[src/rtl/multicycle_datapath_pkg.sv]
// Shared types for the multi-cycle 16-bit MIPS-style datapath: instruction
// fields, opcodes, FSM states and ALU operation selection.
package multicycle_datapath_pkg;

    typedef enum logic [3:0] {
        OP_ADD  = 4'h0,
        OP_SUB  = 4'h1,
        OP_AND  = 4'h2,
        OP_OR   = 4'h3,
        OP_SLT  = 4'h4,
        OP_ADDI = 4'h5,
        OP_LW   = 4'h6,
        OP_SW   = 4'h7,
        OP_BNE  = 4'h8,
        OP_BEQ  = 4'h9,
        OP_HALT = 4'hF
    } opcode_t;

    // rd doubles as the 4-bit immediate for ADDI/LW/SW/branches.
    typedef struct packed {
        opcode_t    op;
        logic [3:0] rs;
        logic [3:0] rt;
        logic [3:0] rd;
    } instr_t;

    typedef enum logic [2:0] {
        S_FETCH,
        S_DECODE,
        S_EXEC,
        S_MEM,
        S_WB,
        S_HALT
    } state_t;

    typedef enum logic [2:0] {
        ALU_ADD,
        ALU_SUB,
        ALU_AND,
        ALU_OR,
        ALU_SLT
    } alu_op_t;

    // Address arithmetic for ADDI/LW/SW rides on ADD; codes A..E never use the result.
    function automatic alu_op_t alu_op_for(input opcode_t op);
        case (op)
            OP_SUB:  return ALU_SUB;
            OP_AND:  return ALU_AND;
            OP_OR:   return ALU_OR;
            OP_SLT:  return ALU_SLT;
            default: return ALU_ADD;
        endcase
    endfunction

    function automatic logic is_rtype(input opcode_t op);
        return op inside {OP_ADD, OP_SUB, OP_AND, OP_OR, OP_SLT};
    endfunction

endpackage

[src/rtl/multicycle_datapath_if.sv]
// Instruction and data memory req/ack handshake bundle. The datapath is the
// master; memories of any latency sit on the slave side.
interface multicycle_datapath_if #(
    parameter int DATA_W  = 16,
    parameter int PC_W    = 6,
    parameter int DADDR_W = 4
);
    logic               imem_req;
    logic [PC_W-1:0]    imem_addr;
    logic               imem_ack;
    logic [15:0]        imem_rdata;

    logic               dmem_req;
    logic               dmem_we;
    logic [DADDR_W-1:0] dmem_addr;
    logic [DATA_W-1:0]  dmem_wdata;
    logic               dmem_ack;
    logic [DATA_W-1:0]  dmem_rdata;

    modport master (
        output imem_req, imem_addr,
        input  imem_ack, imem_rdata,
        output dmem_req, dmem_we, dmem_addr, dmem_wdata,
        input  dmem_ack, dmem_rdata
    );

    modport slave (
        input  imem_req, imem_addr,
        output imem_ack, imem_rdata,
        input  dmem_req, dmem_we, dmem_addr, dmem_wdata,
        output dmem_ack, dmem_rdata
    );
endinterface

[src/rtl/multicycle_datapath_alu.sv]
// Combinational ALU: wrap-around ADD/SUB, bitwise AND/OR and signed SLT.
module multicycle_datapath_alu
    import multicycle_datapath_pkg::*;
#(
    parameter int DATA_W = 16
) (
    input  alu_op_t           op,
    input  logic [DATA_W-1:0] a,
    input  logic [DATA_W-1:0] b,
    output logic [DATA_W-1:0] y
);

    always_comb begin
        // NOTE: defaulting y before the case keeps every path assigned, so no latch is inferred.
        y = '0;
        case (op)
            ALU_ADD: y = a + b;
            ALU_SUB: y = a - b;
            ALU_AND: y = a & b;
            ALU_OR:  y = a | b;
            ALU_SLT: y = {{(DATA_W-1){1'b0}}, $signed(a) < $signed(b)};
            default: y = '0;
        endcase
    end

endmodule

[src/rtl/multicycle_datapath.sv]
// Multi-cycle 16-bit MIPS-style datapath: FETCH/DECODE/EXEC/MEM/WB FSM with
// req/ack memory handshakes, hardwired R0 and a DATA_W-wide register file.
module multicycle_datapath
    import multicycle_datapath_pkg::*;
#(
    parameter int DATA_W  = 16,
    parameter int PC_W    = 6,
    parameter int DADDR_W = 4
) (
    input  logic                  clk,
    input  logic                  rst_n,
    multicycle_datapath_if.master bus,
    output logic [PC_W-1:0]       pc,
    output logic                  halted
);

    state_t             state;
    instr_t             ir;
    logic [DATA_W-1:0]  regs [1:15];
    logic [DATA_W-1:0]  a_q, b_q, alu_out, mdr;

    logic               imem_req_q;
    logic               dmem_req_q;
    logic               dmem_we_q;
    logic [DADDR_W-1:0] dmem_addr_q;
    logic [DATA_W-1:0]  dmem_wdata_q;

    logic [DATA_W-1:0]  rs_val, rt_val;
    logic [DATA_W-1:0]  imm_ext, alu_b, alu_y, wb_data;
    logic [PC_W-1:0]    imm_pc;
    logic [3:0]         wb_dest;
    logic               is_imm, branch_taken;
    alu_op_t            alu_op;

    assign bus.imem_req   = imem_req_q;
    assign bus.imem_addr  = pc;
    assign bus.dmem_req   = dmem_req_q;
    assign bus.dmem_we    = dmem_we_q;
    assign bus.dmem_addr  = dmem_addr_q;
    assign bus.dmem_wdata = dmem_wdata_q;

    // R0 has no storage: it reads as zero and writes to it are dropped in WB.
    always_comb begin
        rs_val = '0;
        rt_val = '0;
        if (ir.rs != 4'd0) rs_val = regs[ir.rs];
        if (ir.rt != 4'd0) rt_val = regs[ir.rt];
    end

    assign imm_ext      = {{(DATA_W-4){ir.rd[3]}}, ir.rd};
    assign imm_pc       = {{(PC_W-4){ir.rd[3]}}, ir.rd};
    assign is_imm       = ir.op inside {OP_ADDI, OP_LW, OP_SW};
    assign alu_b        = is_imm ? imm_ext : b_q;
    assign alu_op       = alu_op_for(ir.op);
    assign branch_taken = (ir.op == OP_BEQ) == (a_q == b_q);
    assign wb_dest      = is_rtype(ir.op) ? ir.rd : ir.rt;
    assign wb_data      = (ir.op == OP_LW) ? mdr : alu_out;

    multicycle_datapath_alu #(.DATA_W(DATA_W)) u_alu (
        .op (alu_op),
        .a  (a_q),
        .b  (alu_b),
        .y  (alu_y)
    );

    always_ff @(posedge clk or negedge rst_n) begin
        if (!rst_n) begin
            state        <= S_FETCH;
            pc           <= '0;
            ir           <= '0;
            a_q          <= '0;
            b_q          <= '0;
            alu_out      <= '0;
            mdr          <= '0;
            imem_req_q   <= 1'b0;
            dmem_req_q   <= 1'b0;
            dmem_we_q    <= 1'b0;
            dmem_addr_q  <= '0;
            dmem_wdata_q <= '0;
            halted       <= 1'b0;
            // NOTE: the register file is architecturally cleared on reset, so it is a flop array, not a RAM.
            for (int i = 1; i < 16; i++) regs[i] <= '0;
        end else begin
            case (state)
                S_FETCH: begin
                    // Request is raised on entry to FETCH; only the first cycle after reset raises it here.
                    if (!imem_req_q) begin
                        imem_req_q <= 1'b1;
                    end else if (bus.imem_ack) begin
                        ir         <= instr_t'(bus.imem_rdata);
                        pc         <= pc + PC_W'(1);
                        imem_req_q <= 1'b0;
                        state      <= S_DECODE;
                    end
                end
                S_DECODE: begin
                    a_q <= rs_val;
                    b_q <= rt_val;
                    if (ir.op == OP_HALT) begin
                        halted <= 1'b1;
                        state  <= S_HALT;
                    end else begin
                        state <= S_EXEC;
                    end
                end
                S_EXEC: begin
                    alu_out <= alu_y;
                    case (ir.op)
                        OP_ADD, OP_SUB, OP_AND, OP_OR, OP_SLT, OP_ADDI: begin
                            state <= S_WB;
                        end
                        OP_LW, OP_SW: begin
                            dmem_req_q   <= 1'b1;
                            dmem_we_q    <= (ir.op == OP_SW);
                            dmem_addr_q  <= alu_y[DADDR_W-1:0];
                            dmem_wdata_q <= b_q;
                            state        <= S_MEM;
                        end
                        OP_BNE, OP_BEQ: begin
                            // pc already holds the fall-through address.
                            if (branch_taken) pc <= pc + imm_pc;
                            imem_req_q <= 1'b1;
                            state      <= S_FETCH;
                        end
                        default: begin
                            imem_req_q <= 1'b1;
                            state      <= S_FETCH;
                        end
                    endcase
                end
                S_MEM: begin
                    if (bus.dmem_ack) begin
                        dmem_req_q <= 1'b0;
                        dmem_we_q  <= 1'b0;
                        if (ir.op == OP_LW) begin
                            mdr   <= bus.dmem_rdata;
                            state <= S_WB;
                        end else begin
                            imem_req_q <= 1'b1;
                            state      <= S_FETCH;
                        end
                    end
                end
                S_WB: begin
                    if (wb_dest != 4'd0) regs[wb_dest] <= wb_data;
                    imem_req_q <= 1'b1;
                    state      <= S_FETCH;
                end
                S_HALT: begin
                    state <= S_HALT;
                end
                default: begin
                    state <= S_FETCH;
                end
            endcase
        end
    end

endmodule

[src/flat_wrapper.sv]
// flat-port wrapper written by rule: the top's interface ports become plain ports
module multicycle_datapath_flat import multicycle_datapath_pkg::*;
#(
    parameter int DATA_W  = 16,
    parameter int PC_W    = 6,
    parameter int DADDR_W = 4
)
  (clk, rst_n, pc, halted, bus_imem_req, bus_imem_addr, bus_imem_ack, bus_imem_rdata, bus_dmem_req, bus_dmem_we, bus_dmem_addr, bus_dmem_wdata, bus_dmem_ack, bus_dmem_rdata);
  multicycle_datapath_if #(.DATA_W(DATA_W), .PC_W(PC_W), .DADDR_W(DADDR_W)) bus_i ();
  input  logic clk;
  input  logic rst_n;
  output logic [PC_W-1:0] pc;
  output logic halted;
  output wire logic [$bits(bus_i.imem_req)-1:0] bus_imem_req;
  output wire logic [$bits(bus_i.imem_addr)-1:0] bus_imem_addr;
  input wire logic [$bits(bus_i.imem_ack)-1:0] bus_imem_ack;
  input wire logic [$bits(bus_i.imem_rdata)-1:0] bus_imem_rdata;
  output wire logic [$bits(bus_i.dmem_req)-1:0] bus_dmem_req;
  output wire logic [$bits(bus_i.dmem_we)-1:0] bus_dmem_we;
  output wire logic [$bits(bus_i.dmem_addr)-1:0] bus_dmem_addr;
  output wire logic [$bits(bus_i.dmem_wdata)-1:0] bus_dmem_wdata;
  input wire logic [$bits(bus_i.dmem_ack)-1:0] bus_dmem_ack;
  input wire logic [$bits(bus_i.dmem_rdata)-1:0] bus_dmem_rdata;
  assign bus_imem_req = bus_i.imem_req;
  assign bus_imem_addr = bus_i.imem_addr;
  assign bus_i.imem_ack = bus_imem_ack;
  assign bus_i.imem_rdata = bus_imem_rdata;
  assign bus_dmem_req = bus_i.dmem_req;
  assign bus_dmem_we = bus_i.dmem_we;
  assign bus_dmem_addr = bus_i.dmem_addr;
  assign bus_dmem_wdata = bus_i.dmem_wdata;
  assign bus_i.dmem_ack = bus_dmem_ack;
  assign bus_i.dmem_rdata = bus_dmem_rdata;
  multicycle_datapath #(.DATA_W(DATA_W), .PC_W(PC_W), .DADDR_W(DADDR_W)) u_core (.clk(clk), .rst_n(rst_n), .bus(bus_i), .pc(pc), .halted(halted));
endmodule
[config.mk]
export PLATFORM = asap7
export DESIGN_NAME = multicycle_datapath_flat
export DESIGN_NICKNAME = d
export VERILOG_FILES = /design/src/rtl/multicycle_datapath_pkg.sv /design/src/rtl/multicycle_datapath_if.sv /design/src/rtl/multicycle_datapath_alu.sv /design/src/rtl/multicycle_datapath.sv /design/src/flat_wrapper.sv
export SDC_FILE = /design/constraint.sdc
export NUM_CORES = 1
export LEC_CHECK = 0
export ABC_AREA = 1
export BUFFER_PORTS_ARGS = -buffer_cell BUFx2_ASAP7_75t_R
export CAP_MARGIN = 5
export CELL_PAD_IN_SITES_DETAIL_PLACEMENT = 1
export CELL_PAD_IN_SITES_GLOBAL_PLACEMENT = 1
export CORE_UTILIZATION = 55
export CORNER = TC
export CTS_CLUSTER_SIZE = 30
export DETAILED_ROUTE_END_ITERATION = 16
export GPL_TIMING_DRIVEN = 0
export PLACE_DENSITY_LB_ADDON = 0.1
export SETUP_SLACK_MARGIN = 20.0
export SLEW_MARGIN = 20
export SYNTH_ARGS = -nofsm -noshare
export SYNTH_HDL_FRONTEND = slang
export SYNTH_HIERARCHICAL = 1
export SYNTH_MINIMUM_KEEP_SIZE = 0
export SYNTH_SLANG_ARGS = --single-unit
[constraint.sdc]
# times in ps, capacitances in fF
create_clock -name clk -period 760 [get_ports clk]
set_input_delay 76 -clock clk [delete_from_list [all_inputs] [get_ports clk]]
set_output_delay 76 -clock clk [all_outputs]
set_load 2 [all_outputs]
[asap7_excerpts/config.mk]
# Some lines of asap7/config.mk
# The design's config.mk overrides what is set with ?=.
export DONT_USE_CELLS          = *x1p*_ASAP7* *xp*_ASAP7*
export DONT_USE_CELLS          += SDF* ICG*
export IO_PLACER_H             ?= M4
export IO_PLACER_V             ?= M5
export MIN_ROUTING_LAYER       ?= M2
export MIN_CLK_ROUTING_LAYER   ?= M4
export MAX_ROUTING_LAYER       ?= M7
[asap7_excerpts/tech.lef]
# Some lines of asap7/lef/asap7_tech_1x_201209.lef
LAYER M1
  TYPE ROUTING ;
  DIRECTION VERTICAL ;
  PITCH 0.036 ;
  WIDTH 0.018 ;
END M1
LAYER M2
  TYPE ROUTING ;
  DIRECTION HORIZONTAL ;
  WIDTH 0.018 ;
  PITCH 0.045 0.036 ;
END M2
LAYER M3
  TYPE ROUTING ;
  DIRECTION VERTICAL ;
  PITCH 0.036 ;
  WIDTH 0.018 ;
END M3
LAYER M4
  TYPE ROUTING ;
  DIRECTION HORIZONTAL ;
  PITCH 0.048 ;
  WIDTH 0.024 ;
END M4
LAYER M5
  TYPE ROUTING ;
  DIRECTION VERTICAL ;
  PITCH 0.048 ;
  WIDTH 0.024 ;
END M5
LAYER M6
  TYPE ROUTING ;
  DIRECTION HORIZONTAL ;
  PITCH 0.064 ;
  WIDTH 0.032 ;
END M6
LAYER M7
  TYPE ROUTING ;
  DIRECTION VERTICAL ;
  PITCH 0.064 ;
  WIDTH 0.032 ;
  TYPE ROUTING ;
  DIRECTION VERTICAL ;
END M7
# Some lines of asap7/lef/asap7sc7p5t_28_R_1x_220121a.lef
SITE asap7sc7p5t
  CLASS CORE ;
  SIZE 0.054 BY 0.270 ;
END asap7sc7p5t
[asap7_excerpts/setRC.tcl]
# Some lines of asap7/setRC.tcl
# kohm/um and fF/um, for estimates until the routed wires are extracted.
set_layer_rc -layer M2 -resistance 4.62311E-02 -capacitance 1.84542E-01
set_layer_rc -layer M3 -resistance 3.63251E-02 -capacitance 1.53955E-01
set_layer_rc -layer M4 -resistance 2.03083E-02 -capacitance 1.89434E-01
set_layer_rc -layer M5 -resistance 1.93005E-02 -capacitance 1.71593E-01
set_layer_rc -layer M6 -resistance 1.18619E-02 -capacitance 1.76146E-01
set_layer_rc -layer M7 -resistance 1.25311E-02 -capacitance 1.47030E-01
set_wire_rc -signal -resistance 3.23151E-02 -capacitance 1.73323E-01
set_wire_rc -clock -resistance 5.13971E-02 -capacitance 1.44549E-01
[asap7_excerpts/cells.lib]
/* An excerpt, not the whole library; the values are those that the flow read. It holds, for a
   selection of cell families, the type with the most instances after synthesis (run 1). It also
   covers part of the worst setup path after layout (run 1). Some of that path's arcs have their
   delay table, with only the index points near the path's slews and loads. Where several tables fit
   an arc's edges, the slowest sets its delay; tables that set no delay on this path are left out.
   Further tables are examples, with their first few index points only. Units and nominal
   conditions, the same in each file, are given once. Other cells, attributes and tables are
   omitted. */
/* asap7/lib/NLDM/asap7sc7p5t_AO_RVT_TT_nldm_211120.lib.gz */
library (asap7sc7p5t_AO_RVT_TT_nldm_211120) {
  delay_model : table_lookup;
  capacitive_load_unit (1,ff);
  leakage_power_unit : "1pW";
  time_unit : "1ps";
  voltage_unit : "1V";
  nom_temperature : 25;
  nom_voltage : 0.7;
  operating_conditions (PVT_0P7V_25C) {
    process : 1;
    temperature : 25;
    voltage : 0.7;
  }
  lu_table_template (delay_template_7x7_x1) {
    variable_1 : input_net_transition;
    variable_2 : total_output_net_capacitance;
  }
  cell (AO21x1_ASAP7_75t_R) {
    area : 0.08748;
    leakage_power () {
      value : 121.333;
    }
    pin (Y) {
      direction : output;
      function : "(A1 * A2) + (B)";
      max_capacitance : 46.08;
      timing () {
        related_pin : "A1";
        timing_sense : positive_unate;
        timing_type : combinational;
        cell_rise (delay_template_7x7_x1) {
          index_1 ("10, 20, 40, 80");
          index_2 ("0.72, 1.44");
          values ( \
            "17.9467, 21.2481", \
            "20.0007, 23.3056", \
            "23.2077, 26.5691", \
            "27.6701, 31.1322" \
          );
        }
      }
    }
    pin (A1) {
      direction : input;
      capacitance : 0.556025;
    }
    pin (A2) {
      direction : input;
      capacitance : 0.57002;
    }
    pin (B) {
      direction : input;
      capacitance : 0.570737;
    }
  }
}
/* asap7/lib/NLDM/asap7sc7p5t_INVBUF_RVT_TT_nldm_220122.lib.gz */
library (asap7sc7p5t_INVBUF_RVT_TT_nldm_211120) {
  lu_table_template (delay_template_7x7_x1) {
    variable_1 : input_net_transition;
    variable_2 : total_output_net_capacitance;
  }
  cell (BUFx2_ASAP7_75t_R) {
    area : 0.0729;
    pin (Y) {
      direction : output;
      function : "A";
      max_capacitance : 92.16;
      timing () {
        related_pin : "A";
        timing_sense : positive_unate;
        timing_type : combinational;
        cell_fall (delay_template_7x7_x1) {
          index_1 ("20, 40");
          index_2 ("5.76, 11.52");
          values ( \
            "32.0155, 41.7962", \
            "38.7057, 48.4234" \
          );
        }
      }
    }
    pin (A) {
      direction : input;
      capacitance : 0.534279;
    }
  }
  cell (INVx2_ASAP7_75t_R) {
    area : 0.05832;
    pin (Y) {
      direction : output;
      function : "!A";
      max_capacitance : 92.16;
      timing () {
        related_pin : "A";
        timing_sense : negative_unate;
        timing_type : combinational;
        cell_rise (delay_template_7x7_x1) {
          index_1 ("40, 80");
          index_2 ("1.44, 2.88, 5.76");
          values ( \
            "14.8689, 20.0835, 27.8112", \
            "20.0249, 27.2426, 38.1003" \
          );
        }
      }
    }
    pin (A) {
      direction : input;
      capacitance : 1.19281;
    }
  }
}
/* asap7/lib/NLDM/asap7sc7p5t_OA_RVT_TT_nldm_211120.lib.gz */
library (asap7sc7p5t_OA_RVT_TT_nldm_211120) {
  lu_table_template (delay_template_7x7_x1) {
    variable_1 : input_net_transition;
    variable_2 : total_output_net_capacitance;
  }
  cell (OAI21x1_ASAP7_75t_R) {
    area : 0.11664;
    leakage_power () {
      value : 140.085;
    }
    pin (Y) {
      direction : output;
      function : "(!A1 * !A2) + (!B)";
      max_capacitance : 46.08;
      timing () {
        related_pin : "B";
        timing_sense : negative_unate;
        timing_type : combinational;
        when : "(!A1 * A2)";
        cell_rise (delay_template_7x7_x1) {
          index_1 ("20, 40, 80");
          index_2 ("1.44, 2.88, 5.76");
          values ( \
            "12.2765, 15.8883, 21.7398", \
            "16.5399, 21.5145, 29.0774", \
            "22.2885, 29.1687, 39.7426" \
          );
        }
      }
    }
    pin (A1) {
      direction : input;
      capacitance : 1.1124;
    }
    pin (A2) {
      direction : input;
      capacitance : 0.952497;
    }
    pin (B) {
      direction : input;
      capacitance : 1.25069;
    }
  }
}
/* asap7/lib/NLDM/asap7sc7p5t_SEQ_RVT_TT_nldm_220123.lib */
library (asap7sc7p5t_SEQ_RVT_TT_nldm_220123) {
  power_lut_template (passive_power_template_7x1) {
    variable_1 : input_transition_time;
  }
  cell (DFFASRHQNx1_ASAP7_75t_R) {
    area : 0.37908;
    leakage_power () {
      value : 288.555;
    }
    pin (QN) {
      direction : output;
      function : "IQN";
      max_capacitance : 46.08;
    }
    pin (CLK) {
      direction : input;
      capacitance : 0.462899;
      internal_power () {
        when : "(!D * !RESETN * !SETN * !QN)";
        rise_power (passive_power_template_7x1) {
          index_1 ("5, 10, 20");
          values ( \
            "0.267014, 0.264108, 0.259228" \
          );
        }
      }
    }
    pin (D) {
      direction : input;
      capacitance : 0.561679;
    }
    pin (RESETN) {
      direction : input;
      capacitance : 0.73979;
    }
    pin (SETN) {
      direction : input;
      capacitance : 1.07945;
    }
    ff (IQN,IQNN) {
      clear : "!SETN";
      clocked_on : "CLK";
      next_state : "!D";
      preset : "!RESETN";
    }
  }
}
/* asap7/lib/NLDM/asap7sc7p5t_SIMPLE_RVT_TT_nldm_211120.lib.gz */
library (asap7sc7p5t_SIMPLE_RVT_TT_nldm_211120) {
  lu_table_template (delay_template_7x7_x1) {
    variable_1 : input_net_transition;
    variable_2 : total_output_net_capacitance;
  }
  cell (FAx1_ASAP7_75t_R) {
    area : 0.20412;
    pin (CON) {
      direction : output;
      function : "(!A * !B) + (!A * !CI) + (!B * !CI)";
      max_capacitance : 46.08;
    }
    pin (SN) {
      direction : output;
      function : "(A * B * !CI) + (A * !B * CI) + (!A * B * CI) + (!A * !B * !CI)";
      max_capacitance : 46.08;
      timing () {
        related_pin : "CI";
        timing_sense : positive_unate;
        timing_type : combinational;
        when : "(A * !B)";
        cell_rise (delay_template_7x7_x1) {
          index_1 ("40, 80, 160");
          index_2 ("0.72, 1.44");
          values ( \
            "44.0567, 57.8318", \
            "52.5308, 67.8266", \
            "63.9024, 82.0724" \
          );
        }
      }
    }
    pin (A) {
      direction : input;
      capacitance : 1.82696;
    }
    pin (B) {
      direction : input;
      capacitance : 1.99671;
    }
    pin (CI) {
      direction : input;
      capacitance : 1.49446;
    }
  }
  cell (NAND2x1_ASAP7_75t_R) {
    area : 0.08748;
    pin (Y) {
      direction : output;
      function : "(!A) + (!B)";
      max_capacitance : 46.08;
      timing () {
        related_pin : "A";
        timing_sense : negative_unate;
        timing_type : combinational;
        cell_rise (delay_template_7x7_x1) {
          index_1 ("20, 40");
          index_2 ("1.44, 2.88, 5.76");
          values ( \
            "18.7545, 24.5881, 36.0576", \
            "25.3203, 32.1452, 43.7216" \
          );
        }
      }
    }
    pin (A) {
      direction : input;
      capacitance : 0.990183;
    }
    pin (B) {
      direction : input;
      capacitance : 0.990331;
    }
  }
  cell (XOR2x2_ASAP7_75t_R) {
    area : 0.16038;
    pin (Y) {
      direction : output;
      function : "(A * !B) + (!A * B)";
      max_capacitance : 92.16;
      timing () {
        related_pin : "B";
        timing_sense : negative_unate;
        timing_type : combinational;
        when : "A";
        cell_rise (delay_template_7x7_x1) {
          index_1 ("20, 40");
          index_2 ("5.76, 11.52");
          values ( \
            "48.0387, 59.902", \
            "53.9766, 65.8144" \
          );
        }
      }
    }
    pin (A) {
      direction : input;
      capacitance : 0.920837;
    }
    pin (B) {
      direction : input;
      capacitance : 0.972031;
    }
  }
}
## After elaboration in Yosys (flattened, before gate mapping)

Index checks and enable logic that the tools add are counted.

| storage, ports and cells | value |
|---|---|
| register bits | 353 |
| word-level logic and storage cells | 138 |

| operators by class | value |
|---|---|
| add/subtract/negate cells | 4 |
| magnitude comparators | 5 |
| eq/ne operators | 29 |
| muxes and demuxes | 39 |
| bitwise gates (word level) | 5 |
| reduce and logical (&&, ||, !) cells | 25 |

Operators by type and width:

| operator | number |
|---|---|
| $bwmux 240 | 1 |
| $mux 16 | 9 |
| $bmux 16 s4 | 2 |
| $pmux 16 s5 | 1 |
| $demux 16 s4 | 1 |
| $mux 6 | 4 |
| $add 16x16->16 | 1 |
| $and 16x16->16 | 1 |
| $eq 16x16->1 | 1 |
| $eq 4x3->1 const B | 4 |
| $lt 16x16->1 | 1 |
| $or 16x16->16 | 1 |
| $reduce_bool 4->1 | 4 |
| $sub 16x16->16 | 1 |
| $ge 5x5->1 const B | 3 |
| $mux 3 | 5 |
| $not 4->5 | 3 |
| $pmux 3 s5 | 1 |
| $eq 3x2->1 const B | 4 |
| $eq 4x4->1 const B | 3 |
| $pmux 3 s4 | 1 |
| $pmux 6 s2 | 1 |
| $reduce_and 3->1 | 4 |
| $ne 2x2->1 const B | 5 |
| 26 further kinds | 45 |

## Depth between registers and ports, before layout

Gate-level depths: netlist (run 1).

| logic depth | value |
|---|---|
| depth after elaboration | 9 |
| mapped depth | 20 |

## Modules after synthesis

The synthesis (run 1) kept the hierarchy.

By module, submodules not included:

| module | times used | cells an instance | area each (µm²) |
|---|---|---|---|
| multicycle_datapath | 1 | 2316 | 336.142 |
| multicycle_datapath_alu | 1 | 356 | 35.575 |

## Worst setup path before layout (run 1)

Ideal clock, no wire load.

| timing path | value |
|---|---|
| kind | reg-to-reg |
| from | register u_core/ir[14] (netlist name) |
| to | register u_core.alu_out[15] |
| setup time | 19.4 ps |
| arrival | 511.8 ps |
| data required time | 740.6 ps |
| path slack | 228.7 ps |
| stages on the path, launching flop included | 18 |
| buffers on the path | 2 |
| period minus slack after synthesis | 531.3 ps |
| cell sequence | DFFASRHQNx1 -> INVx2 -> NAND2x1 -> INVx1 -> NAND2x1 -> BUFx2 -> BUFx2 -> AO21x1 -> XOR2x2 -> OAI21x1 -> AOI21x1 -> OAI21x1 -> OA21x2 -> AOI211x1 -> FAx1 -> AOI22x1 -> OAI21x1 -> AO21x1 |

| between the ends | value |
|---|---|
| cells in the longest elaborated chain, start to end | 5 |

Ends and longest elaborated chain:

| element | line | source |
|---|---|---|
| start, declared | multicycle_datapath.sv:18 | `instr_t ir;` |
| start signal, assigned | multicycle_datapath.sv:90 | `ir <= instr_t'(bus.imem_rdata);` |
| $eq 4x3->1 | multicycle_datapath.sv:52 | `assign is_imm = ir.op inside {OP_ADDI, OP_LW, OP_SW};` |
| $reduce_bool 3->1 (*) | multicycle_datapath.sv:52 |  |
| $mux 16 (*) | multicycle_datapath.sv:53 | `assign alu_b = is_imm ? imm_ext : b_q;` |
| via u_core.alu_b[6] | multicycle_datapath.sv:29 | `logic [DATA_W-1:0] imm_ext, alu_b, alu_y, wb_data;` |
| $sub 16x16->16 / $add 16x16->16 (equally long branches) | multicycle_datapath_alu.sv:18, multicycle_datapath_alu.sv:17 |  |
| $pmux 16 s5 (*) | multicycle_datapath_alu.sv:16 | `case (op)` |
| via u_core.alu_y[15] | multicycle_datapath.sv:29 |  |
| end signal, assigned | multicycle_datapath.sv:107 | `alu_out <= alu_y;` |
| end, declared | multicycle_datapath.sv:20 | `logic [DATA_W-1:0] a_q, b_q, alu_out, mdr;` |

The timed path passes the listed nets; every way through them passes the cells marked *.
A chain may end at the register's enable or synchronous reset.

## Worst setup path after layout (run 1)

Same ends and word-level chain as after synthesis.

## Cells and area after synthesis (run 1), for the excerpt's cell types

Instances and area:

| cell type | number | area of all instances (µm²) |
|---|---|---|
| AO21x1 | 601 | 52.575 |
| DFFASRHQNx1 | 353 | 133.815 |
| OAI21x1 | 312 | 36.392 |
| BUFx2 | 138 | 10.060 |
| NAND2x1 | 118 | 10.323 |
| XOR2x2 | 47 | 7.538 |
| INVx2 | 6 | 0.350 |
| FAx1 | 4 | 0.816 |
| other types (34) | 1093 | 119.848 |
| total | 2672 | 371.717 |

## Slew, load and delay along the final worst setup path (run 1)

Loads are pin plus wire capacitance. Wire resistance can move a delay away from a plain table lookup.

| launch | value |
|---|---|
| kind | reg-to-reg |
| clock arrival at the launching flip-flop | 93.6 ps |

Arc by arc:

| cell type | arc | edges | wire delay to the input (ps) | input transition (ps) | fanout | load capacitance (fF) | cell delay (ps) | output arrival (ps) |
|---|---|---|---|---|---|---|---|---|
| DFFASRHQNx1 | CLK -> QN | rise -> fall | 0.0 | 16.1 | 5 | 5.21 | 81.4 | 175.0 |
| INVx2 | A -> Y | fall -> rise | 0.6 | 55.7 | 4 | 2.95 | 23.0 | 198.6 |
| NAND2x1 | B -> Y | rise -> fall | 0.2 | 26.8 | 3 | 2.64 | 18.6 | 217.5 |
| INVx1 | A -> Y | fall -> rise | 0.1 | 27.4 | 2 | 1.85 | 19.1 | 236.6 |
| NAND2x1 | B -> Y | rise -> fall | 0.2 | 23.3 | 2 | 2.41 | 16.9 | 253.7 |
| BUFx2 | A -> Y | fall -> fall | 0.4 | 21.6 | 10 | 8.94 | 37.1 | 291.2 |
| BUFx2 | A -> Y | fall -> fall | 2.1 | 37.5 | 10 | 6.90 | 39.1 | 332.3 |
| AO21x1 | A2 -> Y | fall -> fall | 0.3 | 29.9 | 5 | 4.80 | 40.4 | 373.0 |
| XOR2x2 | B -> Y | fall -> rise | 0.4 | 38.6 | 8 | 10.43 | 62.5 | 436.0 |
| NOR2x2 | B -> Y | rise -> fall | 1.6 | 54.3 | 3 | 4.10 | 25.1 | 462.6 |
| NAND2x1 | A -> Y | fall -> rise | 0.4 | 27.9 | 2 | 2.38 | 25.3 | 488.3 |
| NOR3x1 | C -> Y | rise -> fall | 0.4 | 30.7 | 2 | 1.71 | 23.9 | 512.5 |
| OA21x2 | A1 -> Y | fall -> fall | 0.1 | 25.1 | 1 | 1.62 | 29.1 | 541.8 |
| AOI211x1 | B -> Y | fall -> rise | 0.4 | 12.3 | 1 | 3.18 | 28.9 | 571.0 |
| FAx1 | CI -> SN | rise -> rise | 0.9 | 50.4 | 1 | 1.34 | 58.3 | 630.2 |
| AOI22x1 | B2 -> Y | rise -> fall | 0.2 | 56.0 | 1 | 1.51 | 24.2 | 654.6 |
| OAI21x1 | B -> Y | fall -> rise | 0.2 | 28.1 | 1 | 2.14 | 15.9 | 670.6 |
| AO21x1 | A1 -> Y | rise -> rise | 0.6 | 33.4 | 1 | 0.89 | 22.9 | 694.1 |

| at the end point | value |
|---|---|
| arrival | 694.2 ps |
| data required time | 833.8 ps |
| path slack | 139.6 ps |

==> summary.md, run 1 <==
| Metric | Value |
|---|---|
| Outcome | finished, final reports clean |
| Top cell by count, worst path | NAND2x1_ASAP7_75t_R |
| Core Box Area | 664.8 um2 |
| Proportion of power drawn by combinational gates | 70.1% |
| Global route overflow | 0 |
| Logic depth of the worst register-to-register path | 17 |
| Pwr/cell area | 11130 nW/um2 |
| Xor-xnor portion of the synthesized cell area | 2.683% |
| Maxcap violations | 0 |
| Combinational family with the most area after synthesis | compound AO/OA/AOI/OAI gates |
| Weighted congestion at the end of routability-driven global placement | 0.7072 |
| R2r startpoint | u_core/ir[14] |
| DRC errors left | 0 |
| Fin. max-slew vios | 0 |
| Effective utilization at floorplan | 55.91% |
| Num CTS Buffers | 21 |
| Overall power of the completed layout | 4.580 mW |
| Total half-perimeter wirelength after legalization and detailed placement | 9612 um |
| Adder-Cell Fraction of Synth Area | 0.2903% |
| Global-route wire length before repair | 17170 um |
| Final clock period utilization by the worst path | 81.64% |
| Count of nets after finishing | 3181 |
| GRT Resource Usage Total | 18.14% |
| Count of cells along the worst hold path | 3 |
| Via count of the first global-routing pass | 25895 |
| RSZ-0062 raised after global routing | false |
| IO Count | 72 |
| Flop2flop setup slack | 140 ps |
| Fraction of registers with async set or reset after synthesis | 100.0% |
| Number of hold violations in the final report | 0 |
| Avg Synthesized Cell Area | 0.1391 um2 |
| HP Class | input port to flip-flop |
| Sum of M4 wire segment lengths after detailed routing | 1645 um |
| Startpoint Class | flip-flop |
| Clock tree root driver cell | BUFx8_ASAP7_75t_R |
| Most common cell after layout, fill and taps aside | AO21x1_ASAP7_75t_R |
| Detailed Route Iter0 Violations | 612 |
| Clock tree from TritonCTS | done |
| M3 wire len | 6145 um |
| Number of gates resized after CTS | 0 |
| Sw power | 2.427 mW |
| CTS Buffer Depth | 3 |
| Number of sinks handled by clock tree synthesis | 353 |
| Upper clock frequency limit | 1612 MHz |
| Required arrival time at the worst endpoint | 834 ps |
| LEAKAGE | 296.4 nW |
| Wire length per cell after detailed routing | 3.588 um |
| CTS clk-pin slew, worst paths | 22 ps |
| Die Span Y | 28.00 um |
| Sequential power share | 20.9% |
| Share of synthesized area occupied by flip-flops and latches | 36.00% |
| Type of the setup path with the least slack | flip-flop to flip-flop |
| Clock share of power | 9.0% |
| Total detailed-routing wirelength | 12180 um |
| Number of buffers inserted by port buffering | 71 |
| Post-Synthesis Cell Area | 371.7 um2 |
| Worst Hold Margin | 9.455 ps |
| Worst Max-Slew Pin Slew | 203.7 ps |
| Most used cells in the layout excluding fill and tap cells | AO21x1_ASAP7_75t_R, DFFASRHQNx1_ASAP7_75t_R, TIEHIx1_ASAP7_75t_R |
| DRT Pass-1 Iters | 5 |
| Register bit count reported by yosys | 353 |
| Std cell rows | 95 |
| Number of instances in the synthesized netlist | 2672 |
| Distinct cell type count after synthesis | 42 |
| Sequence of cells on the critical path | INVx2, NAND2x1, INVx1, NAND2x1, BUFx2, BUFx2, AO21x1, XOR2x2, NOR2x2, NAND2x1, NOR3x1, OA21x2, AOI211x1, FAx1, AOI22x1, OAI21x1, AO21x1 |
| Internal power summed over all cells | 2.153 mW |
| Number of setup violations in the final report | 0 |
| Switching portion of total power | 52.99% |
| Routed length on M2 | 3699 um |
| Warning count from the yosys run | 34 |
| Share of post-route cells with drive strength above 1 | 18.54% |
| Highest fanout seen on the critical path | 10 |
| End of the worst register-to-register path | u_core/alu_out[15] |
| Min Tclk post-route | 620.4 ps |
| Number of H-tree levels | 1 |
| Count of placed standard cells including taps | 3339 |
| Most instantiated flip-flop cell in the synthesis netlist | DFFASRHQNx1_ASAP7_75t_R |
| Hold Buf Count CTS | 17 |
| Largest stage delay on the critical path | 81 ps |
| Compound-gate portion of the synthesized area | 31.28% |
| End point of the worst hold path | u_core/mdr[1] |
| Type of element capturing the critical path | flip-flop |
| Clock Latency Late Sink | 97 ps |
| Final antenna-violating net count | 0 |
| Final core utilization | 61.89% |
| Max-slew headroom | 36.34% |
| X dimension of the die | 28.00 um |
| Arrival time of the worst setup path | 694 ps |
| Via total after detailed routing | 29216 |
| Post-route non-filler standard cell count | 3393 |
| Highest ir drop seen on vdd | 6.533 mV |
| Simple-gate share of the synthesized area | 21.26% |
| Number of antenna diodes | 0 |
| Full die area | 783.8 um2 |
| Launch instance of the worst min-delay path | bus_dmem_rdata[1] |
| Clock tree skew after final layout | 12.59 ps |
| Worst path slowest cell | DFFASRHQNx1_ASAP7_75t_R |
| Average via count per standard cell | 8.611 |
| Pin count of the biggest net entering global routing | 77 |
| Count of buffers added by post-CTS timing repair for setup | 0 |
| Area grow syn2layout | 10.69% |
[area by class of cell]
type	count	area, um2
tie cells	353	15.44
clock inverters	10	1.196
multi-input cells	1881	206.3
inverters	188	8.311
plain buffers	249	23.21
clock buffers	27	7.071
repair buffers	94	9.142
fillers	4869	253.4
flip-flops and latches	353	133.8
well taps	238	6.940
[cell families (layout without fill, tap and decap cells)]
logic type                 after synthesis  in the layout
AOI/OAI and AO/OA                     1133           1133
xor gates and xnor gates                62             62
adders and majority gates                6              6
buffers and inverters                  437            568
DFF                                    353            353
other                                    1            353
and+or+nand+nor                        680            680
[routing by layer]
metal  part of all wire (%)  GRT usage, %
M2                       30         38.44
M3                       50         38.76
M4                       14         5.127
M5                      5.4         5.984
M6                     0.25        0.2828
M7                        0             0
[power by group through the flow]
stage               combinational, mW  clock [mW]  sequential [mW]
detailed placement               3.16           0            0.958
global placement                 3.10           0            0.956
finish                           3.21       0.413            0.956
CTS                              3.17       0.410            0.948
global route                     3.29       0.426            0.963
floorplan                        2.58           0            0.909
[through the flow]
stage	area, um2	worst slack, ps	TNS (ps)
CTS	411.5	145.7	0
floorplan	387.1	228.7	0
finish	411.5	139.6	0
global route	411.5	126.8	0
detailed placement	402.0	151.8	0
global placement	399.2	-2.756	-50.71
[sequential cells by signal, summed over array words and instances, names as in the netlist, 3 cells and up]
signal                 count
u_core/regs              240
u_core/a_q                16
u_core/alu_out            16
u_core/b_q                16
u_core/bus.dmem_wdata     16
u_core/mdr                16
u_core/ir                 12
u_core/bus.imem_addr       6
u_core/bus.dmem_addr       4
u_core/imm_ext             4
u_core/state               3
[cells in the mapped netlist, types with 5 or more instances]
master                     n  area [um2]
AO31x2_ASAP7_75t_R         9       2.100
BUFx4f_ASAP7_75t_R        15       1.750
AND2x4_ASAP7_75t_R        14       2.041
AO32x1_ASAP7_75t_R        11       1.283
NOR2x1_ASAP7_75t_R       180       15.75
XOR2x2_ASAP7_75t_R        47       7.538
NAND3x1_ASAP7_75t_R      245       39.29
AND3x1_ASAP7_75t_R        47       4.112
AOI22x1_ASAP7_75t_R       17       2.479
BUFx2_ASAP7_75t_R        138       10.06
BUFx3_ASAP7_75t_R         50       4.374
INVx2_ASAP7_75t_R          6      0.3499
AOI211x1_ASAP7_75t_R       5      0.8748
OA21x2_ASAP7_75t_R        45       4.593
BUFx6f_ASAP7_75t_R        42       6.124
INVx1_ASAP7_75t_R        182       7.961
NAND2x1_ASAP7_75t_R      118       10.32
OAI21x1_ASAP7_75t_R      312       36.39
OAI22x1_ASAP7_75t_R       12       1.750
NAND2x2_ASAP7_75t_R        5      0.7290
OR3x1_ASAP7_75t_R         21       1.837
OR2x2_ASAP7_75t_R         11      0.9623
XNOR2x2_ASAP7_75t_R       13       2.085
AO21x1_ASAP7_75t_R       601       52.58
OA211x2_ASAP7_75t_R       17       1.983
AND2x2_ASAP7_75t_R        29       2.537
DFFASRHQNx1_ASAP7_75t_R  353       133.8
AOI21x1_ASAP7_75t_R       97       11.31
[critical path: cells and delay by family, from the launching register on]
kind	cells	cell delay (ps)
compound gates	6	161
buf+inv	4	118
fa+ha+maj	1	58
simple gates	5	110
flops	1	81
xor+xnor	1	62
[worst max path at each step]
| stage | startpoint | endpoint | cells after the start |
|---|---|---|---|
| after floorplan | u_core/ir[14] | u_core/alu_out[15] | 17 |
| after global placement | rst_n | u_core/regs[188] | 1 |
| after detailed placement | u_core/ir[14] | u_core/alu_out[15] | 17 |
| after CTS | u_core/ir[14] | u_core/alu_out[15] | 17 |
| after global routing | u_core/ir[14] | u_core/alu_out[15] | 17 |
| final | u_core/ir[14] | u_core/alu_out[15] | 17 |
(Power assumes the default switching activity.)
==> inputs of run 2 (changes only) <==
- CORE_UTILIZATION: 55 -> 47
- clock period: 760 -> 499 ps (I/O delays scaled with it)
==> run 2 against run 1 <==
  * Register-to-register slack worse by 140 ps
  * Worst hold slack worse by 3.7 ps
  * Clock-buffer cell count increased by 2
  * The run now ends with negative setup slack unresolved
  * Routed wire length grew 2.6%
  * Die area rose by 16%
  * Maximum frequency rose by 24%
  * Largest power group unchanged
  * Global-route usage decreased by 1.9 points
  * Combinational power rose by 59%
==> summary.md, run 2 (synthesis results as in run 1) <==
| Metric | Value |
|---|---|
| IO Count | 72 (unchanged) |
| Fin. max-slew vios | 0 (unchanged) |
| Most used cells in the layout excluding fill and tap cells | AO21x1_ASAP7_75t_R, DFFASRHQNx1_ASAP7_75t_R, TIEHIx1_ASAP7_75t_R |
| Pwr/cell area | 17150 nW/um2 (+54%) |
| CTS clk-pin slew, worst paths | 17 ps (-4 ps) |
| Std cell rows | 103 (+8.4%) |
| RSZ-0062 raised after global routing | true |
| Detailed Route Iter0 Violations | 630 (+2.9%) |
| Number of sinks handled by clock tree synthesis | 353 (unchanged) |
| Required arrival time at the worst endpoint | 583 ps (-250 ps) |
| Post-placement setup slack | -67.00 ps (-218.8 ps) |
| Worst Hold Margin | 5.724 ps (-3.731 ps) |
| Number of hold violations in the final report | 0 (unchanged) |
| Highest ir drop seen on vdd | 6.280 mV (-3.9%) |
| Clock tree from TritonCTS | done |
| Via total after detailed routing | 29558 (+1.2%) |
| Pin count of the biggest net entering global routing | 84 (+9.1%) |
| Max-slew headroom | 36.88% (+0.54 points) |
| Num CTS Buffers | 22 (+4.8%) |
| Clock tree skew after final layout | 13.95 ps (+1.363 ps) |
| Total half-perimeter wirelength after legalization and detailed placement | 9742 um (+1.4%) |
| Weighted congestion at the end of routability-driven global placement | 0.7010 (-0.88%) |
| HP Class | input port to flip-flop |
| Full die area | 907.3 um2 (+16%) |
| Count of nets after finishing | 3273 (+2.9%) |
| Number of antenna diodes | 0 (unchanged) |
| Type of element capturing the critical path | flip-flop |
| Final clock period utilization by the worst path | 100.7% (+19 points) |
| Clock tree root driver cell | BUFx8_ASAP7_75t_R |
| Core Box Area | 780.9 um2 (+17%) |
| Highest fanout seen on the critical path | 5 (-5) |
| Startpoint Class | flip-flop |
| Final antenna-violating net count | 0 (unchanged) |
| Average via count per standard cell | 8.428 (-2.1%) |
| Largest register by flop count | u_core/regs |
| Clock share of power | 9.1% (about the same) |
| Global-route wire length before repair | 17370 um (+1.1%) |
| Setup WS post-layout | -3.263 ps (-142.8 ps) |
| Most common cell after layout, fill and taps aside | AO21x1_ASAP7_75t_R |
| Upper clock frequency limit | 1991 MHz (+24%) |
| Overall power of the completed layout | 7.220 mW (+58%) |
| Via count of the first global-routing pass | 25896 (+0.0039%) |
| Setup TNS Final | -5.803 ps (-5.803 ps) |
| Maxcap violations | 0 (unchanged) |
| Share of post-route cells with drive strength above 1 | 21.67% (+3.1 points) |
| Count of placed standard cells including taps | 3357 (+0.54%) |
| Outcome | finished with violations |
| Number of buffers inserted by port buffering | 71 (unchanged) |
| DRT Pass-1 Iters | 4 (-1) |
| Global route overflow | 0 (unchanged) |
| Internal power summed over all cells | 3.500 mW (+63%) |
| Number of H-tree levels | 1 (unchanged) |
| Sequential power share | 20.4% (-0.5 points) |
| Wire length per cell after detailed routing | 3.561 um (-0.76%) |
| CTS Buffer Depth | 3 (unchanged) |
| Effective utilization at floorplan | 47.60% (-8.3 points) |
| Total detailed-routing wirelength | 12490 um (+2.6%) |
| Violations in the final reports | negative setup slack |
| Worst Max-Slew Pin Slew | 202.0 ps (-1.725 ps) |
| X dimension of the die | 30.12 um (+7.6%) |
| Flip-flop count of the largest register after layout | 240 (unchanged) |
| Clock Latency Late Sink | 99 ps (+2 ps) |
| Number of setup violations in the final report | 2 (+2) |
| LEAKAGE | 307.3 nW (+3.7%) |
| Min Tclk post-route | 502.3 ps (-118.2 ps) |
| Arrival time of the worst setup path | 587 ps (-108 ps) |
| Die Span Y | 30.12 um (+7.6%) |
| Proportion of power drawn by combinational gates | 70.5% (+0.4 points) |
| Area grow syn2layout | 13.24% |
| Switching portion of total power | 51.52% (-1.5 points) |
| Type of the setup path with the least slack | flip-flop to flip-flop |
| Sw power | 3.720 mW (+53%) |
| Post-route non-filler standard cell count | 3507 (+3.4%) |
| GRT Resource Usage Total | 16.20% (-1.9 points) |
| DRC errors left | 0 (unchanged) |
## run 2: per-layer routing
metal,GRT usage (%),vias to the layer above,routed length (um)
M4,3.166,311,1292
M7,0,-,0
M6,0,0,7
M5,5.182,6,642
M3,35.69,2163,6527
M2,34.74,17183,4018
M1,-,9895,-
## run 2: power groups by stage
stage | registers, mW | logic [mW] | clock network, mW
floorplan | 1.39 | 3.94 | 0
global placement | 1.49 | 4.69 | 0
detailed placement | 1.49 | 4.75 | 0
CTS | 1.47 | 4.92 | 0.659
global route | 1.48 | 5.24 | 0.683
finish | 1.47 | 5.09 | 0.657
## run 2: timing repair
item	in CTS	in global routing
hold endpoints to repair	94	0
setup endpoints to repair	12	9
setup buffers	31	21
hold buffers	56	0
pin swaps	30	44
cloned	2	0
## run 2: worst paths after layout
kind | cells after the start | from | slack [ps] | to
max | 17 | u_core/ir[14] | -3 | u_core/alu_out[15]
min | 4 | bus_dmem_rdata[15] | 6 | u_core/mdr[15]
max reg2reg | 17 | u_core/ir[14] | -3 | u_core/alu_out[15]
min reg2reg | 1 | u_core/regs[238] | 56 | u_core/regs[238]
max in group asynchronous | 5 | rst_n | 302 | u_core/regs[100]
min in group asynchronous | 4 | rst_n | 10 | u_core/alu_out[0]
## run 2: worst max-delay path, cell delays in order (launching register included)
cell	delay, ps
DFFASRHQNx1_ASAP7_75t_R	65
INVx2_ASAP7_75t_R	16
NAND2x2_ASAP7_75t_R	15
INVx2_ASAP7_75t_R	13
NAND2x2_ASAP7_75t_R	20
BUFx6f_ASAP7_75t_R	23
AO21x1_ASAP7_75t_R	39
INVx1_ASAP7_75t_R	23
NAND2x1_ASAP7_75t_R	25
OAI21x1_ASAP7_75t_R	23
AOI21x1_ASAP7_75t_R	27
NOR3x1_ASAP7_75t_R	23
OA21x2_ASAP7_75t_R	30
AOI211x1_ASAP7_75t_R	23
FAx1_ASAP7_75t_R	53
AOI22x1_ASAP7_75t_R	25
OAI21x1_ASAP7_75t_R	16
AO21x1_ASAP7_75t_R	23
## run 2: cell type report
cell class              instances  area [um2]
clock inverters                11       1.239
fillers                      5381       360.0
plain buffers                 249       23.44
repair buffers                185       16.15
multi-input cells            1881       207.2
tie cells                     353       15.44
inverters                     188       8.369
clock buffers                  29       7.713
flip-flops and latches        353       133.8
well taps                     258       7.523
## run 2: through the flow
step	instance area, um2	util, %
2_1_floorplan	387.4	-
3_3_place_gp	400.1	51.23
3_5_place_dp	401.9	51.47
4_1_cts	418.6	53.61
5_1_grt	420.9	53.90
6_report	420.9	53.90
==> inputs of run 3 (changes only) <==
- CORE_UTILIZATION: 47 -> 46
- SETUP_SLACK_MARGIN: 20.0 -> default
==> run 3 against run 2 <==
  * The run still ends with negative setup slack unresolved
  * Power fell by 0.65%
  * Worst hold slack lost 0.69 ps
  * Largest power group unchanged
  * Sequential share of layout area is essentially flat
  * Largest cell class unchanged
  * Register-to-register slack about the same
==> summary.md, run 3 (synthesis results as in run 1) <==
| Metric | Value |
|---|---|
| Arrival time of the worst setup path | 590 ps (+3 ps) |
| Routed length on M2 | 3969 um (-1.2%) |
| Worst path slowest cell | DFFASRHQNx1_ASAP7_75t_R |
| Startpoint Class | flip-flop |
| Clock tree root driver cell | BUFx8_ASAP7_75t_R |
| Most used cells in the layout excluding fill and tap cells | AO21x1_ASAP7_75t_R, DFFASRHQNx1_ASAP7_75t_R, TIEHIx1_ASAP7_75t_R |
| Type of the setup path with the least slack | flip-flop to flip-flop |
| Worst Max-Slew Pin Slew | 219.6 ps (+17.58 ps) |
| Wire length per cell after detailed routing | 3.591 um (+0.84%) |
| Clock Latency Late Sink | 99 ps (about the same) |
| Via total after detailed routing | 29525 (-0.11%) |
| Largest register by flop count | u_core/regs |
| Global route overflow | 0 (unchanged) |
| Total non-filler cell area in the finished layout | 420.6 um2 (about the same) |
| Average via count per standard cell | 8.416 (-0.14%) |
| Upper clock frequency limit | 1992 MHz (about the same) |
| Count of placed standard cells including taps | 3360 (+0.089%) |
| Post-route non-filler standard cell count | 3508 (+0.029%) |
| Sequential cell area | 133.8 um2 (unchanged) |
| Area of the multi-input gates | 207.2 um2 (about the same) |
| Share of post-route cells with drive strength above 1 | 21.59% (-0.079 points) |
| Post-placement setup slack | -68.40 ps (-1.395 ps) |
| Pwr/cell area | 17060 nW/um2 (-0.56%) |
| Sum of M4 wire segment lengths after detailed routing | 1321 um (+2.2%) |
| Final core utilization | 52.83% (-1.1 points) |
| Effective utilization at floorplan | 46.69% (-0.91 points) |
| X dimension of the die | 30.43 um (+1.0%) |
| Crit path max-delay family | compound AO/OA/AOI/OAI gates |
| Full die area | 925.7 um2 (+2.0%) |
| FILL cells | 5427 (+0.85%) |
| Fin. max-slew vios | 0 (unchanged) |
| Number of setup violations in the final report | 2 (unchanged) |
| Highest fanout seen on the critical path | 5 (unchanged) |
| Setup TNS Final | -3.000 ps (+2.803 ps) |
| HP Class | input port to flip-flop |
| Flip-flop count of the largest register after layout | 240 (unchanged) |
| Area grow syn2layout | 13.14% (about the same) |
| Final clock period utilization by the worst path | 100.6% (about the same) |
| Violations in the final reports | negative setup slack |
| Weighted congestion at the end of routability-driven global placement | 0.7134 (+1.8%) |
| Clock tree from TritonCTS | done |
| Highest ir drop seen on vdd | 6.194 mV (-1.4%) |
| Critical path buffers and inverters | 4 (unchanged) |
| LEAKAGE | 306.0 nW (-0.40%) |
| Via count of the first global-routing pass | 26222 (+1.3%) |
| Number of buffers inserted by port buffering | 71 (unchanged) |
| Placement-stage cell area | 402.0 um2 (about the same) |
| Number of antenna diodes | 0 (unchanged) |
| Final antenna-violating net count | 0 (unchanged) |
| Most common cell after layout, fill and taps aside | AO21x1_ASAP7_75t_R |
| Count of nets after finishing | 3271 (-0.061%) |
| Clock tree skew after final layout | 13.16 ps (-0.7937 ps) |
| DRC errors left | 0 (unchanged) |
| Sequence of cells on the critical path | INVx2, NAND2x2, INVx2, NAND2x2, BUFx6f, NOR2x2, AO21x2, BUFx6f, AND2x4, OAI21x1, AOI21x1, AOI21x1, NOR3x1, OA21x2, AOI211x1, FAx1, AOI22x1, OAI21x1, AO21x1 |
| IO Count | 72 (unchanged) |
| Die Span Y | 30.43 um (+1.0%) |
| Overall power of the completed layout | 7.174 mW (-0.65%) |
| Detailed Route Iter0 Violations | 625 (-0.79%) |
| Number of hold violations in the final report | 0 (unchanged) |
| RSZ-0062 raised after global routing | true |
| Number of H-tree levels | 1 (unchanged) |
| Worst Hold Margin | 5.035 ps (-0.6884 ps) |
| Required arrival time at the worst endpoint | 587 ps (+3 ps) |
| CTS clk-pin slew, worst paths | 18 ps (about the same) |
| Std cell rows | 104 (+0.97%) |
| DRT Pass-1 Iters | 4 (unchanged) |
| Min Tclk post-route | 501.9 ps (-0.3179 ps) |
| Largest stage delay on the critical path | 66 ps (about the same) |
| GRT Resource Usage Total | 15.91% (-0.29 points) |
| Core Box Area | 796.1 um2 (+1.9%) |
| M3 wire len | 6724 um (+3.0%) |
| Type of element capturing the critical path | flip-flop |
| Num CTS Buffers | 22 (unchanged) |
| Total detailed-routing wirelength | 12600 um (+0.87%) |
| Max-slew headroom | 31.38% (-5.5 points) |
| Setup WS post-layout | -2.945 ps (+0.3179 ps) |
| Global-route wire length before repair | 17560 um (+1.1%) |
| Outcome | finished with violations |
| Total half-perimeter wirelength after legalization and detailed placement | 9842 um (+1.0%) |
| CTS Buffer Depth | 3 (unchanged) |
| Pin count of the biggest net entering global routing | 83 (-1.2%) |
| Maxcap violations | 0 (unchanged) |
| Number of sinks handled by clock tree synthesis | 353 (unchanged) |
==> run 3: worst register-to-register path, stage by stage, from the launching register on <==
cell and delay (ps):
DFFASRHQNx1_ASAP7_75t_R 66, INVx2_ASAP7_75t_R 16, NAND2x2_ASAP7_75t_R 14, INVx2_ASAP7_75t_R 13, NAND2x2_ASAP7_75t_R 19, BUFx6f_ASAP7_75t_R 25
NOR2x2_ASAP7_75t_R 10, AO21x2_ASAP7_75t_R 32, BUFx6f_ASAP7_75t_R 23, AND2x4_ASAP7_75t_R 21, OAI21x1_ASAP7_75t_R 13, AOI21x1_ASAP7_75t_R 18
AOI21x1_ASAP7_75t_R 26, NOR3x1_ASAP7_75t_R 24, OA21x2_ASAP7_75t_R 29, AOI211x1_ASAP7_75t_R 24, FAx1_ASAP7_75t_R 53, AOI22x1_ASAP7_75t_R 26
OAI21x1_ASAP7_75t_R 17, AO21x1_ASAP7_75t_R 24
==> run 3: final cells by class <==
| type | instances | share of cell area [%] |
|---|---|---|
| Clock inverter | 10 | 0.2947 |
| Clock buffer | 30 | 1.882 |
| Multi-Input combinational cell | 1881 | 49.26 |
| Tie cell | 353 | 3.671 |
| Inverter | 188 | 1.986 |
| Sequential cell | 353 | 31.82 |
| Buffer | 249 | 5.581 |
| Tap cell | 261 | 1.810 |
| Timing Repair Buffer | 183 | 3.695 |
==> run 3: worst paths after layout <==
check / startpoint / cells past startpoint / end / slack [ps]
min reg2reg: u_core/regs[196] / 1 / u_core/regs[196] / 57
max in group asynchronous: rst_n / 6 / u_core/regs[51] / 299
max reg2reg: u_core/ir[14] / 19 / u_core/alu_out[15] / -3
min in group asynchronous: rst_n / 5 / u_core/regs[27] / 17
max: u_core/ir[14] / 19 / u_core/alu_out[15] / -3
min: bus_dmem_rdata[3] / 4 / u_core/mdr[3] / 5
==> run 3: what timing repair did <==
action / 4_1_cts / 5_1_grt
setup buffers: 28 / 11
gates cloned: 2 / 0
endpoints found under the hold margin: 78 / 1
pin swaps: 23 / 29
resized for setup: 17 / 10
setup endpoints to repair: 8 / 5
hold buffers: 66 / 1
==> run 3: report_power, final <==
group          switching, mW  internal, mW  leakage (nW)
Combinational           3.04          2.00           240
Sequential             0.355          1.11          53.0
Clock                  0.321         0.340          13.2
==> run 3: layer usage <==
layer / share of wire, % / vias to the layer above / global-route usage (%)
M7: 0 / - / 0
M6: 0.13 / 0 / 0
M5: 4.5 / 8 / 4.363
M4: 10 / 292 / 3.877
M3: 53 / 2145 / 36.00
M2: 32 / 17190 / 32.80
M1: - / 9890 / -
